[config.mk]
export PLATFORM = ihp-sg13g2
export DESIGN_NAME = ex_muldiv_unit
export DESIGN_NICKNAME = d
export VERILOG_FILES = /design/src/rtl/muldiv_pkg.sv /design/src/rtl/muldiv_sign_fixup.sv /design/src/rtl/ex_muldiv_unit.sv
export SDC_FILE = /design/constraint.sdc
export NUM_CORES = 1
export LEC_CHECK = 0
export BUFFER_PORTS_ARGS = -buffer_cell sg13g2_buf_2
export CAP_MARGIN = 20
export CORE_MARGIN = 20
export CORE_UTILIZATION = 57
export DETAILED_ROUTE_END_ITERATION = 8
export GPL_ROUTABILITY_DRIVEN = 0
export PLACE_DENSITY = 0.79
export SLEW_MARGIN = 30
export SYNTH_ARGS = -nofsm -noshare
export SYNTH_HDL_FRONTEND = slang
export SYNTH_SLANG_ARGS = --single-unit
export TNS_END_PERCENT = 50
[constraint.sdc]
create_clock -name clk -period 4.68 [get_ports clk]
set_input_delay 0.234 -clock clk [delete_from_list [all_inputs] [get_ports clk]]
set_output_delay 0.234 -clock clk [all_outputs]
set_load 0.01 [all_outputs]
[src/rtl/muldiv_pkg.sv]
// Shared encodings and constants for the iterative RV32M multiply/divide unit.
// Optional build macro used by ex_muldiv_unit: MULDIV_EARLY_OUT_EN.
package muldiv_pkg;

    localparam int XLEN = 32;

    localparam logic [XLEN-1:0] MD_DIV0_Q = 32'hFFFF_FFFF;
    localparam logic [XLEN-1:0] MD_OVF_Q  = 32'h8000_0000;

    typedef enum logic [2:0] {
        MD_MUL    = 3'd0,
        MD_MULH   = 3'd1,
        MD_MULHSU = 3'd2,
        MD_MULHU  = 3'd3,
        MD_DIV    = 3'd4,
        MD_DIVU   = 3'd5,
        MD_REM    = 3'd6,
        MD_REMU   = 3'd7
    } md_op_e;

    typedef enum logic [1:0] {
        IDLE    = 2'd0,
        ITER    = 2'd1,
        SPECIAL = 2'd2,
        DONE    = 2'd3
    } md_state_e;

    function automatic logic md_is_div(input logic [2:0] op);
        return op[2];
    endfunction

    // MUL is treated as signed x signed; its low word is identical either way.
    function automatic logic md_signed_a(input logic [2:0] op);
        return (op == MD_MUL) || (op == MD_MULH) || (op == MD_MULHSU) ||
               (op == MD_DIV) || (op == MD_REM);
    endfunction

    function automatic logic md_signed_b(input logic [2:0] op);
        return (op == MD_MUL) || (op == MD_MULH) ||
               (op == MD_DIV) || (op == MD_REM);
    endfunction

endpackage

[src/rtl/muldiv_sign_fixup.sv]
// Final sign correction and word selection for the multiply/divide unit.
// Turns the unsigned-magnitude accumulator into the architectural result word.
module muldiv_sign_fixup
    import muldiv_pkg::*;
(
    input  logic [2:0]        i_op,
    input  logic              i_neg_a,
    input  logic              i_neg_b,
    input  logic              i_div0,
    input  logic              i_ovf,
    input  logic [2*XLEN-1:0] i_acc,
    output logic [XLEN-1:0]   o_result
);

    logic [2*XLEN-1:0] w_prod;
    logic [XLEN-1:0]   w_quot;
    logic [XLEN-1:0]   w_rem;
    logic              w_neg_res;

    // For divides the accumulator holds {remainder, quotient}; for multiplies the product.
    always_comb begin
        w_neg_res = i_neg_a ^ i_neg_b;
        w_prod    = w_neg_res ? -i_acc : i_acc;
        w_quot    = w_neg_res ? -i_acc[XLEN-1:0] : i_acc[XLEN-1:0];
        w_rem     = i_neg_a ? -i_acc[2*XLEN-1:XLEN] : i_acc[2*XLEN-1:XLEN];

        if (i_div0) begin
            w_quot = MD_DIV0_Q;
        end
        if (i_ovf) begin
            w_quot = MD_OVF_Q;
            w_rem  = '0;
        end

        if (!md_is_div(i_op)) begin
            o_result = (i_op == MD_MUL) ? w_prod[XLEN-1:0] : w_prod[2*XLEN-1:XLEN];
        end else begin
            o_result = i_op[1] ? w_rem : w_quot;
        end
    end

endmodule

[src/rtl/ex_muldiv_unit.sv]
// Iterative radix-2 RV32M multiply/divide execute unit; stalls the front end while busy.
// Optional build macro: MULDIV_EARLY_OUT_EN (multiplies finish once the multiplier is exhausted).
module ex_muldiv_unit #(
    parameter int XLEN  = 32,
    parameter int CNT_W = 5
) (
    input  logic            clk,
    input  logic            reset,
    input  logic            start,
    input  logic [2:0]      op,
    input  logic [XLEN-1:0] rs1_val,
    input  logic [XLEN-1:0] rs2_val,
    input  logic [4:0]      rd_in,
    input  logic            flush,
    output logic            stall_req,
    output logic            busy,
    output logic            result_valid,
    output logic [XLEN-1:0] result,
    output logic [4:0]      rd_out
);

    import muldiv_pkg::md_state_e;
    import muldiv_pkg::IDLE;
    import muldiv_pkg::ITER;
    import muldiv_pkg::SPECIAL;
    import muldiv_pkg::DONE;
    import muldiv_pkg::md_is_div;
    import muldiv_pkg::md_signed_a;
    import muldiv_pkg::md_signed_b;

    localparam int ACC_W = 2 * XLEN;

    md_state_e          r_state;
    md_state_e          w_state_next;
    logic               w_accept;

    logic [CNT_W-1:0]   r_cnt;
    logic [2:0]         r_op;
    logic [4:0]         r_rd;
    logic               r_neg_a;
    logic               r_neg_b;
    logic               r_div0;
    logic               r_ovf;
    logic [ACC_W-1:0]   r_acc;
    logic [ACC_W-1:0]   r_mcand;
    logic [XLEN-1:0]    r_opb;

    logic               r_result_valid;
    logic [XLEN-1:0]    r_result;
    logic [4:0]         r_rd_out;

    logic               w_neg_a;
    logic               w_neg_b;
    logic [XLEN-1:0]    w_mag_a;
    logic [XLEN-1:0]    w_mag_b;
    logic               w_div0;
    logic               w_ovf;
    logic               w_early_out;

    logic [ACC_W-1:0]   w_mul_acc;
    logic [XLEN:0]      w_rem_sh;
    logic [XLEN:0]      w_diff;
    logic               w_ge;
    logic [ACC_W-1:0]   w_div_acc;
    logic [ACC_W-1:0]   w_acc_step;
    logic [ACC_W-1:0]   w_acc_final;
    logic [XLEN-1:0]    w_fix_result;

    // Operand decode for the incoming EX-stage instruction.
    assign w_neg_a = md_signed_a(op) & rs1_val[XLEN-1];
    assign w_neg_b = md_signed_b(op) & rs2_val[XLEN-1];
    assign w_mag_a = w_neg_a ? -rs1_val : rs1_val;
    assign w_mag_b = w_neg_b ? -rs2_val : rs2_val;
    assign w_div0  = md_is_div(op) & (rs2_val == '0);
    assign w_ovf   = md_is_div(op) & ~op[0] &
                     (rs1_val == {1'b1, {(XLEN-1){1'b0}}}) & (rs2_val == '1);

`ifdef MULDIV_EARLY_OUT_EN
    assign w_early_out = ~md_is_div(r_op) & (r_opb == '0);
`else
    assign w_early_out = 1'b0;
`endif

    // One shift-add multiply step: the multiplicand walks left, the multiplier right.
    assign w_mul_acc = r_acc + (r_opb[0] ? r_mcand : {ACC_W{1'b0}});

    // One restoring divide step on {remainder, dividend/quotient}.
    assign w_rem_sh  = {r_acc[ACC_W-1:XLEN], r_acc[XLEN-1]};
    assign w_diff    = w_rem_sh - {1'b0, r_opb};
    assign w_ge      = ~w_diff[XLEN];
    assign w_div_acc = {(w_ge ? w_diff[XLEN-1:0] : w_rem_sh[XLEN-1:0]),
                        r_acc[XLEN-2:0], w_ge};

    assign w_acc_step  = md_is_div(r_op) ? w_div_acc : w_mul_acc;
    assign w_acc_final = (r_state == ITER) ? w_acc_step : r_acc;

    always_ff @(posedge clk or posedge reset) begin
        if (reset) begin
            r_state <= IDLE;
        end else begin
            r_state <= w_state_next;
        end
    end

    always_comb begin
        w_state_next = r_state;
        w_accept     = 1'b0;
        case (r_state)
            IDLE: begin
                if (start && !flush) begin
                    w_accept     = 1'b1;
                    w_state_next = (w_div0 || w_ovf) ? SPECIAL : ITER;
                end
            end
            ITER: begin
                if (flush) begin
                    w_state_next = IDLE;
                end else if ((r_cnt == CNT_W'(XLEN - 1)) || w_early_out) begin
                    w_state_next = DONE;
                end
            end
            SPECIAL: begin
                w_state_next = flush ? IDLE : DONE;
            end
            DONE: begin
                // The finished instruction has already left EX, so flush cannot kill it.
                w_state_next = IDLE;
            end
            default: begin
                w_state_next = IDLE;
            end
        endcase
    end

    always_ff @(posedge clk or posedge reset) begin
        if (reset) begin
            r_cnt   <= '0;
            r_op    <= '0;
            r_rd    <= '0;
            r_neg_a <= 1'b0;
            r_neg_b <= 1'b0;
            r_div0  <= 1'b0;
            r_ovf   <= 1'b0;
            r_acc   <= '0;
            r_mcand <= '0;
            r_opb   <= '0;
        end else if (w_accept) begin
            r_cnt   <= '0;
            r_op    <= op;
            r_rd    <= rd_in;
            r_neg_a <= w_neg_a;
            r_neg_b <= w_neg_b;
            r_div0  <= w_div0;
            r_ovf   <= w_ovf;
            r_mcand <= {{XLEN{1'b0}}, w_mag_a};
            r_opb   <= w_mag_b;
            // A divide by zero parks |rs1| in the remainder half so the fixup yields rs1.
            if (!md_is_div(op)) begin
                r_acc <= '0;
            end else if (w_div0) begin
                r_acc <= {w_mag_a, {XLEN{1'b0}}};
            end else begin
                r_acc <= {{XLEN{1'b0}}, w_mag_a};
            end
        end else if (r_state == ITER) begin
            r_cnt <= r_cnt + CNT_W'(1);
            r_acc <= w_acc_step;
            if (!md_is_div(r_op)) begin
                r_mcand <= r_mcand << 1;
                r_opb   <= r_opb >> 1;
            end
        end
    end

    muldiv_sign_fixup u_fixup (
        .i_op     (r_op),
        .i_neg_a  (r_neg_a),
        .i_neg_b  (r_neg_b),
        .i_div0   (r_div0),
        .i_ovf    (r_ovf),
        .i_acc    (w_acc_final),
        .o_result (w_fix_result)
    );

    // Result is captured on the edge entering DONE and then held until the next op.
    always_ff @(posedge clk or posedge reset) begin
        if (reset) begin
            r_result_valid <= 1'b0;
            r_result       <= '0;
            r_rd_out       <= '0;
        end else begin
            r_result_valid <= (w_state_next == DONE);
            if (w_state_next == DONE) begin
                r_result <= w_fix_result;
                r_rd_out <= r_rd;
            end
        end
    end

    assign stall_req    = ((r_state == IDLE) & start & ~flush) |
                          (r_state == ITER) | (r_state == SPECIAL);
    assign busy         = (r_state != IDLE);
    assign result_valid = r_result_valid;
    assign result       = r_result;
    assign rd_out       = r_rd_out;

endmodule
==> impl_results.md, run 1 <==
* Die area at 0.105 sq mm
* Rel. slew slack at 66.2%
* Vias per inst at 7.23
* Total grt overflow at 0
* Slowest cell on crit path: o21ai_1
* Max-fanout violation count at 0
* Critical path required time at 4830 ps
* Die height at 324 um
* Layout fillers at 4525
* Pwr dens at 235 mW/mm^2
* Worst-path cell chain: buf_4 > inv_2 > buf_1 > buf_1 > o21ai_1 > and3_1 > and4_1 > nand3_1 > nand4_1 > nand2_1 > mux2_1 > a221oi_1 > and4_1 > nand4_1 > buf_2 > nor3_2 > buf_1 > nand3_1 > buf_2 > o21ai_1 > xnor2_1 > nand2_1 > a22oi_1 > o21ai_1
* Core area at 0.0792 sq mm
* 1st-iter DRT viols at 2649
* Vias in the first global route at 25.3k
* Hold Violations, Final at 0
* Leakage at 2210 nW
* Share of cells above drive strength 1 at 4.80%
* Clock tree root buffer cell: buf_16
* H-tree levels at 2
* Post-layout minimum cycle time at 4420 ps
* CP Launch Type: flop
* Total CTS buffers at 33
* DRT Pass-1 Iters at 6
* Final setup fails at 0
* Antenna Nets Post-Route at 0
* Top-area cell type share of the netlist area at 23.2%
* Max-cap violations at 0
* Ys Warns at 1
* Netlist cell types at 38
* # diodes at 0
* Top cells by count, synth: o21ai_1 (476), nand2_1 (454), buf_1 (391), nor2_1 (313), a21oi_1 (222)
* Mapped Nets at 3967
* Top_reg_cell synth: dfrbpq_1
* Leading area contributor after synthesis: dfrbpq_1
* Post-Route WL at 122000 um
* Worst-margin pin slew at 847 ps
* Register area share after synthesis at 23.2%
* Setup crit end kind: flop
* Tapcell count at 0
* Top Ports at 116
* Slowest stage delay, CP at 290 ps
* DR vias at 28.5k
* Final period util at 94.5%
* Width of the chip at 324 um
* #FFs+latches synth at 217
* Fmax achieved at 0.226 GHz
* Area Growth Syn to Fin at 2.58%
* Num rows at 74
* Worst-skew pair later-pin latency at 270 ps
* Post-DR wirelength/cell at 30.9 um
* Final #Nets at 4016
* Synth Area per Inst at 11.8 sq um
* WHS at 118 ps
* Top area cells in the synthesized netlist: dfrbpq_1 (23%), o21ai_1 (9.4%), nand2_1 (7.2%), buf_1 (6.2%), nor2_1 (5.0%)
* Most common cell in the netlist: o21ai_1
* Clk pin slew, worst setup/hold paths at 30 ps
* HPWL Detailed at 99800 um
* Antenna violations before repair at 0
* Worst hold path type: input pin to flop
* Largest net degree at the start of global routing at 9
* Slew Viols, Final at 0
* Layout Skew at 10.7 ps
* First-pass GRT wire length at 180000 um
* Worst vdd ir at 0.00609 V
* Initial Util at 57.8%
* GRT Total Usage at 14.7%
* Syn Std Cell Area at 0.0458 sq mm
* CTS tree: built
* Post-Syn Instances at 3891
* Post-route worst setup slack at 257 ps
* Clock Sinks at 217
* DRC at 0
* Worst Path Arrival at 4570 ps
* Place WS at 284 ps
* Clock Path Buffers at 3
* WS Path Type: flop to flop
* PortBufs at 115
* CP max FO at 8
* Status: finished, final reports clean
per-layer routing:
layer	part of all wire (%)	global-route usage, %	wire length, um	vias up
Metal4	12	1.44	14000	76
Metal5	0.74	0.221	905	-
Metal2	43	34.8	52800	13000
Metal1	-	-	-	13500
Metal3	44	23.5	53900	1999
final timing paths:
| check | startpoint | to | slack, ps | depth (start not counted) |
|---|---|---|---|---|
| worst max register to register | r_opb[0] | result[26] | 260 | 24 |
| min in group asynchronous | reset | r_rd[2] | 360 | 2 |
| worst max-delay path | r_opb[0] | result[26] | 260 | 24 |
| worst min-delay path | flush | r_state[0] | 120 | 2 |
| max in group asynchronous | reset | r_acc[53] | 3240 | 6 |
| worst min register to register | result[28] | result[28] | 280 | 2 |
final cells by class:
type | instances | area, sq um | area share [%]
Clock inverter | 1 | 5.44 | 0.0116
Clock buffer | 34 | 1540 | 3.28
Sequential cell | 217 | 10600 | 22.6
Inverter | 176 | 963 | 2.05
Timing Repair Buffer | 551 | 4240 | 9.02
Multi-Input combinational cell | 2961 | 29600 | 63.0
state kept, by name, summed over array words and instances (netlist names), 2 cells and up:
name / flops
r_mcand: 64
rd_out: 5
r_state: 2
r_opb: 32
r_cnt: 5
r_acc: 64
r_op: 3
result: 32
r_rd: 5
what timing repair did:
item / 4_1_cts / 5_1_grt
gates resized for setup: 0 / 8
hold buffers: 0 / 0
hold endpoints to repair: 0 / 0
setup endpoints to repair: 0 / 30
setup buffers: 0 / 14
cells in the final DEF, fill, tap and decap left out, types with 129 or more instances in the layout:
cell type | synthesis | final
a21oi_1 | 222 | 221
a22oi_1 | 148 | 148
buf_1 | 391 | 421
buf_2 | 95 | 129
dfrbpq_1 | 217 | 217
inv_1 | 173 | 174
nand2_1 | 454 | 454
nand3_1 | 142 | 142
nor2_1 | 313 | 313
o21ai_1 | 476 | 476
xnor2_1 | 149 | 149
worst max-delay path: cells and delay by family, from the launching register on:
family | cells | cell delay, ps
XOR/XNOR | 1 | 110
AND/OR/NAND/NOR | 10 | 1810
buffers and inverters | 7 | 1150
flip-flops | 1 | 270
AO/OA/AOI/OAI | 5 | 820
multiplexers | 1 | 150
stage by stage:
stage	utilization [%]	setup TNS, ps	power, W	cell area (sq um)	instances
detailed placement	57.2	0	0.00915	45300	3891
floorplan	-	0	0.00793	45800	3891
finish	59.3	0	0.0110	47000	3940
CTS	59.1	0	0.0108	46800	3926
global route	59.3	-58.8	0.0116	47000	3940
global placement	57.2	0	0.00908	45300	3891
power by group:
part	internal, W	total (W)	switching (W)
Combinational	0.00216	0.00582	0.00365
Sequential	0.00311	0.00357	0.000460
Clock	0.00106	0.00165	0.000590
Total	0.00633	0.0110	0.00470
kinds of logic after synthesis:
kind of cell,after synthesis,synth area share [%]
buf+inv,713,12.3
compound gates,990,21.7
xor+xnor,265,8.40
simple gates,1617,30.9
mux,89,3.57
flops,217,23.2
(Power assumes the default switching activity.)
==> inputs of run 2 (changes only) <==
==> constraint.sdc (replaced) <==
create_clock -name clk -period 4.68 [get_ports clk]
set_input_delay 0 -clock clk [delete_from_list [all_inputs] [get_ports clk]]
set_output_delay 0 -clock clk [all_outputs]
set_load 0.01 [all_outputs]
==> impl_results.md, run 2 (same netlist as run 1, synthesis figures left out) <==
* Final setup fails at 0 (unchanged)
* Final period util at 96.6% (+2.0 points)
* Total CTS buffers at 33 (unchanged)
* Clk pin slew, worst setup/hold paths at 30 ps (about the same)
* Setup crit end kind: flop
* Initial Util at 57.8% (unchanged)
* Util after Layout at 60.2% (+0.82 points)
* Slew Viols, Final at 0 (unchanged)
* Tapcell count at 0 (unchanged)
* WHS Path Cells at 3 (+1)
* Max-fanout violation count at 0 (unchanged)
* Placed Cells at 3895 (+0.10%)
* Commonest cells after routing, fill and taps aside: o21ai_1 (476), nand2_1 (454), buf_1 (427)
* Top flop regs: r_acc x64, r_mcand x64
* Min-delay src: rs2_val[6]
* Layout Skew at 14.6 ps (+3.91 ps)
* Worst r2r dst: result[21]
* Critical path required time at 4810 ps (-20 ps)
* Worst-path cell chain: inv_2 > buf_2 > buf_1 > buf_1 > o21ai_1 > and3_1 > and4_1 > nand3_1 > nand4_1 > a21o_1 > mux2_1 > nand4_1 > and3_1 > nand3b_1 > nor3_2 > buf_1 > nand3_1 > buf_2 > buf_1 > nand2_1 > xnor2_1 > o21ai_1 > a22oi_1 > o21ai_1
* Fmax achieved at 0.221 GHz (-2.1%)
* Die area at 0.105 sq mm (unchanged)
* Width of the chip at 324 um (unchanged)
* Antenna Nets Post-Route at 0 (unchanged)
* Post-DR wirelength/cell at 30.9 um (+0.22%)
* Total grt overflow at 0 (unchanged)
* Placement-stage cell area at 0.0453 sq mm (about the same)
* # diodes at 0 (unchanged)
* Top Ports at 116 (unchanged)
* Hold EP: r_opb[6]
* Layout fillers at 4482 (-0.95%)
* Worst vdd ir at 0.00854 V (+40%)
* Worst r2r src: r_opb[0]
* Die height at 324 um (unchanged)
* Slowest cell on crit path: nand4_1
* CP max FO at 8 (unchanged)
* Post-Route WL at 123000 um (+1.3%)
* Design area at 0.0477 sq mm (+1.4%)
* Core area at 0.0792 sq mm (unchanged)
* Finished Layout Cells at 3983 (+1.1%)
* Rel. slew slack at 72.6% (+6.4 points)
* Share of cells above drive strength 1 at 4.72% (-0.077 points)
* CTS tree: built
* Clock Sinks at 217 (unchanged)
* Commonest non-fill, non-tap cell in the layout: o21ai_1
* Worst hold path type: input pin to flop
* Vias in the first global route at 25.7k (+1.3%)
* Worst Path Arrival at 4650 ps (+80 ps)
* DR vias at 28.8k (+1.2%)
* HPWL Detailed at 100000 um (+0.27%)
* Reg-to-reg slack, setup at 160 ps (-100 ps)
* Worst-margin pin slew at 687 ps (-161 ps)
* Post-layout minimum cycle time at 4520 ps (+95.2 ps)
* Area Growth Syn to Fin at 4.00%
* Slowest stage delay, CP at 580 ps (+290 ps)
* Vias per inst at 7.24 (+0.12%)
* GRT Total Usage at 15.0% (+0.27 points)
* Worst-skew pair later-pin latency at 270 ps (about the same)
* WHS at 39.5 ps (-78.1 ps)
* Max-cap violations at 0 (unchanged)
* Num rows at 74 (unchanged)
* Crit path top cell by count: buf_1
* H-tree levels at 2 (unchanged)
* Worst R2R Path Depth at 24 (unchanged)
* Leakage at 2180 nW (-1.4%)
* DRC at 0 (unchanged)
* Hold Violations, Final at 0 (unchanged)
* PortBufs at 115 (unchanged)
* Largest net degree at the start of global routing at 9 (unchanged)
* Status: finished, final reports clean
* First-pass GRT wire length at 183000 um (+1.7%)
* Antenna violations before repair at 0 (unchanged)
* Clock tree root buffer cell: buf_16
* CP Launch Type: flop
* Final #Nets at 4059 (+1.1%)
* 1st-iter DRT viols at 2784 (+5.1%)
* Clock Path Buffers at 3 (unchanged)
* WS Path Type: flop to flop
* DRT Pass-1 Iters at 6 (unchanged)
* Pwr dens at 232 mW/mm^2 (-1.1%)
## run 2: per-stage QoR
stage                     setup TNS [ps]  total power, W  setup slack, ps
final                                  0          0.0111              161
after global routing               -6.92          0.0116            -6.92
after CTS                              0          0.0108             60.7
after detailed placement               0         0.00915             94.2
after global placement                 0         0.00910              145
after floorplan                        0         0.00793              798
## run 2: worst max path at each step
| stage | from | endpoint | slack [ps] | depth (start not counted) |
|---|---|---|---|---|
| 3_5_place_dp | r_opb[0] | result[27] | 90 | 20 |
| 6_report | r_opb[0] | result[21] | 160 | 24 |
| 2_1_floorplan | reset | r_acc[0] | 800 | 1 |
| 3_3_place_gp | r_opb[0] | result[30] | 140 | 20 |
| 5_1_grt | r_opb[0] | result[31] | -7 | 24 |
| 4_1_cts | r_opb[0] | result[27] | 60 | 20 |
## run 2: final cells by class
cell class,count,area [sq um],area share [%]
Clock buffer,34,1540,3.24
Clock inverter,1,5.44,0.0114
Inverter,176,963,2.02
Multi-Input combinational cell,2961,29600,62.1
Sequential cell,217,10600,22.3
Timing Repair Buffer,594,4910,10.3
## run 2: routing by layer
layer	routed length (um)	global-route usage (%)	vias up	share of wire (%)
Metal3	54700	23.8	2071	44
Metal1	-	-	13500	-
Metal2	53200	35.9	13200	43
Metal5	778	0.0758	-	0.63
Metal4	14500	1.46	80	12
## run 2: worst max-delay path, delay by kind of cell (launching register included)
family | cells | cell delay [ps]
compound gates | 5 | 790
mux | 1 | 140
simple gates | 10 | 2040
flops | 1 | 320
xor+xnor | 1 | 110
buf+inv | 7 | 970
## run 2: where the power goes
part	internal, W	switching [W]
registers	0.00311	0.000457
clock network	0.00106	0.000595
logic	0.00219	0.00365
total	0.00636	0.00470
## run 2: what timing repair did
item | 4_1_cts | 5_1_grt
setup endpoints to repair | 0 | 31
setup buffers | 0 | 17
hold buffers | 36 | 0
resized for setup | 0 | 4
endpoints found under the hold margin | 37 | 0
==> inputs of run 3 (changes only) <==
- ABC_AREA: unset -> 1
- CTS_CLUSTER_DIAMETER: unset -> 60
- PLACE_DENSITY: 0.79 -> 0.8
- clock period: 4.68 -> 5.3 ns (I/O delays scaled with it)
==> impl_results.md, run 3 <==
* Layout Skew at 9.75 ps (-4.82 ps)
* Share of cells above drive strength 1 at 9.15% (+4.4 points)
* Vias per inst at 6.86 (-5.2%)
* Num rows at 65 (-12%)
* Reg-to-reg slack, setup at 360 ps (+200 ps)
* Worst R2R Path Depth at 47 (+96%)
* Status: finished, final reports clean
* #FFs+latches synth at 217 (unchanged)
* Top cells by count, synth: inv_1 (435), nand2_1 (400), o21ai_1 (361), a21oi_1 (322), nor2_1 (311)
* Fmax achieved at 0.202 GHz (-8.6%)
* Crit path buf inv count at 4 (-3)
* Vias in the first global route at 21.0k (-18%)
* Largest net degree at the start of global routing at 9 (unchanged)
* Core area at 0.0617 sq mm (-22%)
* CP max FO at 8 (unchanged)
* Top flop regs: r_acc x64, r_mcand x64
* DRT Pass-1 Iters at 5 (-1)
* Clk pin slew, worst setup/hold paths at 20 ps (about the same)
* DR vias at 23.0k (-20%)
* Top Ports at 116 (unchanged)
* Top_reg_cell synth: dfrbpq_1
* Antenna violations before repair at 0 (unchanged)
* Post-Syn Instances at 3074 (-21%)
* Register area share after synthesis at 29.5% (+6.3 points)
* Width of the chip at 291 um (-9.9%)
* Antenna Nets Post-Route at 0 (unchanged)
* Worst vdd ir at 0.0174 V (+100%)
* Clock Sinks at 217 (unchanged)
* Hold Violations, Final at 0 (unchanged)
* Clock tree root buffer cell: buf_8
* RSZ-0062 raised after global routing: true
* Total CTS buffers at 41 (+24%)
* First-pass GRT wire length at 144000 um (-21%)
* Worst-skew pair later-pin latency at 300 ps (+30 ps)
* Slowest stage delay, CP at 230 ps (-350 ps)
* Critical path required time at 5460 ps (+650 ps)
* PortBufs at 115 (unchanged)
* Commonest non-fill, non-tap cell in the layout: inv_1
* WHS Path Cells at 3 (unchanged)
* Max-cap violations at 0 (unchanged)
* Die area at 0.0849 sq mm (-19%)
* Post-route worst setup slack at 359 ps (+197 ps)
* Leakage at 1620 nW (-26%)
* Min-delay src: rs2_val[0]
* Post-Route WL at 94800 um (-23%)
* Setup TNS at 0 ps (unchanged)
* Worst r2r src: r_acc[32]
* Max-fanout violation count at 0 (unchanged)
* Commonest cells after routing, fill and taps aside: inv_1 (439), nand2_1 (396), o21ai_1 (361)
* Worst hold path type: input pin to flop
* Final #Nets at 3408 (-16%)
* H-tree levels at 3 (+1)
* Clock Path Buffers at 3 (unchanged)
* Highest metal used: Metal5
* 1st-iter DRT viols at 2189 (-21%)
* DRC at 0 (unchanged)
* Initial Util at 58.4% (+0.58 points)
* DR WL Metal3 at 40000 um (-27%)
* Leading area contributor after synthesis: dfrbpq_1
* Setup crit end kind: flop
* CTS tree: built
* # diodes at 0 (unchanged)
* Slew Viols, Final at 0 (unchanged)
* Worst Path Arrival at 5110 ps (+460 ps)
* Metal2 wire length at 43400 um (-18%)
* Metal4 WL at 11100 um (-23%)
* GRT Total Usage at 14.2% (-0.73 points)
* Total grt overflow at 0 (unchanged)
* Most common cell in the netlist: inv_1
* Hold EP: r_opb[0]
* Top area cells in the synthesized netlist: dfrbpq_1 (30%), o21ai_1 (9.1%), a21oi_1 (8.1%), nand2_1 (8.1%), inv_1 (6.6%)
* Area Growth Syn to Fin at 8.32%
* Slowest cell on crit path: nand4_1
* Final period util at 93.2% (-3.3 points)
* Die height at 291 um (-9.9%)
* Synth Area per Inst at 11.7 sq um (-0.45%)
* CP Launch Type: flop
* Post-DR wirelength/cell at 28.3 um (-8.5%)
* Pwr dens at 220 mW/mm^2 (-5.3%)
* Place WS at 219 ps (+124 ps)
* Worst-margin pin slew at 548 ps (-139 ps)
* Final setup fails at 0 (unchanged)
* Tapcell count at 0 (unchanged)
* Mapped Nets at 3150 (-21%)
* Syn Std Cell Area at 0.0360 sq mm (-21%)
* Cell family with most CP delay: simple AND/OR/NAND/NOR gates
* Crit path top cell by count: nand2_2
* Netlist cell types at 35 (-7.9%)
* Post-layout minimum cycle time at 4940 ps (+423 ps)
* Top-area cell type share of the netlist area at 29.5% (+6.3 points)
* Worst r2r dst: result[22]
* Ys Warns at 1 (unchanged)
* Rel. slew slack at 78.1% (+5.5 points)
* HPWL Detailed at 77400 um (-23%)
* WS Path Type: flop to flop
[run 3: what timing repair did]
action,in CTS,in global routing
resized for setup,0,10
setup endpoints to repair,0,30
setup buffers,0,13
endpoints found under the hold margin,34,1
hold buffers,32,1
[run 3: worst max path at each step]
stage / startpoint / end / slack (ps) / cells past startpoint
after global routing: r_opb[0] / result[30] / -70 / 57
after detailed placement: r_acc[32] / result[22] / 220 / 46
after global placement: r_acc[32] / result[23] / 460 / 46
after CTS: r_acc[32] / result[22] / 190 / 46
after floorplan: r_opb[0] / result[31] / 1250 / 53
final: r_acc[32] / result[22] / 360 / 47
[run 3: per-layer routing]
layer	up-vias	track usage, %
Metal1	10800	-
Metal2	10500	35.1
Metal3	1555	21.6
Metal4	35	1.90
Metal5	-	0
[run 3: cells by family after synthesis]
group | synth area share, %
xor+xnor | 5.00
simple gates | 28.5
buf+inv | 13.7
compound gates | 22.9
mux | 0.453
flops | 29.5
[run 3: per-stage QoR]
stage          utilization [%]  area (sq um)  std cells  power, W  hold slack, ps
3_3_place_gp              59.1         36500       3243   0.00664             171
2_1_floorplan                -         36000       3074   0.00592            99.4
3_5_place_dp              59.1         36500       3243   0.00675             182
6_report                  63.3         39000       3346   0.00858            31.0
5_1_grt                   63.3         39000       3346   0.00902            10.7
4_1_cts                   63.0         38900       3332   0.00843            1.06
[run 3: power by group]
part | switching (W) | internal [W]
registers | 0.000264 | 0.00274
clock network | 0.000548 | 0.00110
logic | 0.00264 | 0.00128
[run 3: tightest hold or removal path, delay by kind of cell]
kind | cells | cell delay (ps)
buffers and inverters | 1 | 90
AO/OA/AOI/OAI | 2 | 200
[run 3: area by class of cell]
cell class,instances,area [sq um]
Multi-Input combinational cell,2211,20500
Sequential cell,217,10600
Inverter,455,2530
Fill cell,3324,22600
Timing Repair Buffer,406,3480
Clock inverter,9,65.3
Clock buffer,48,1830
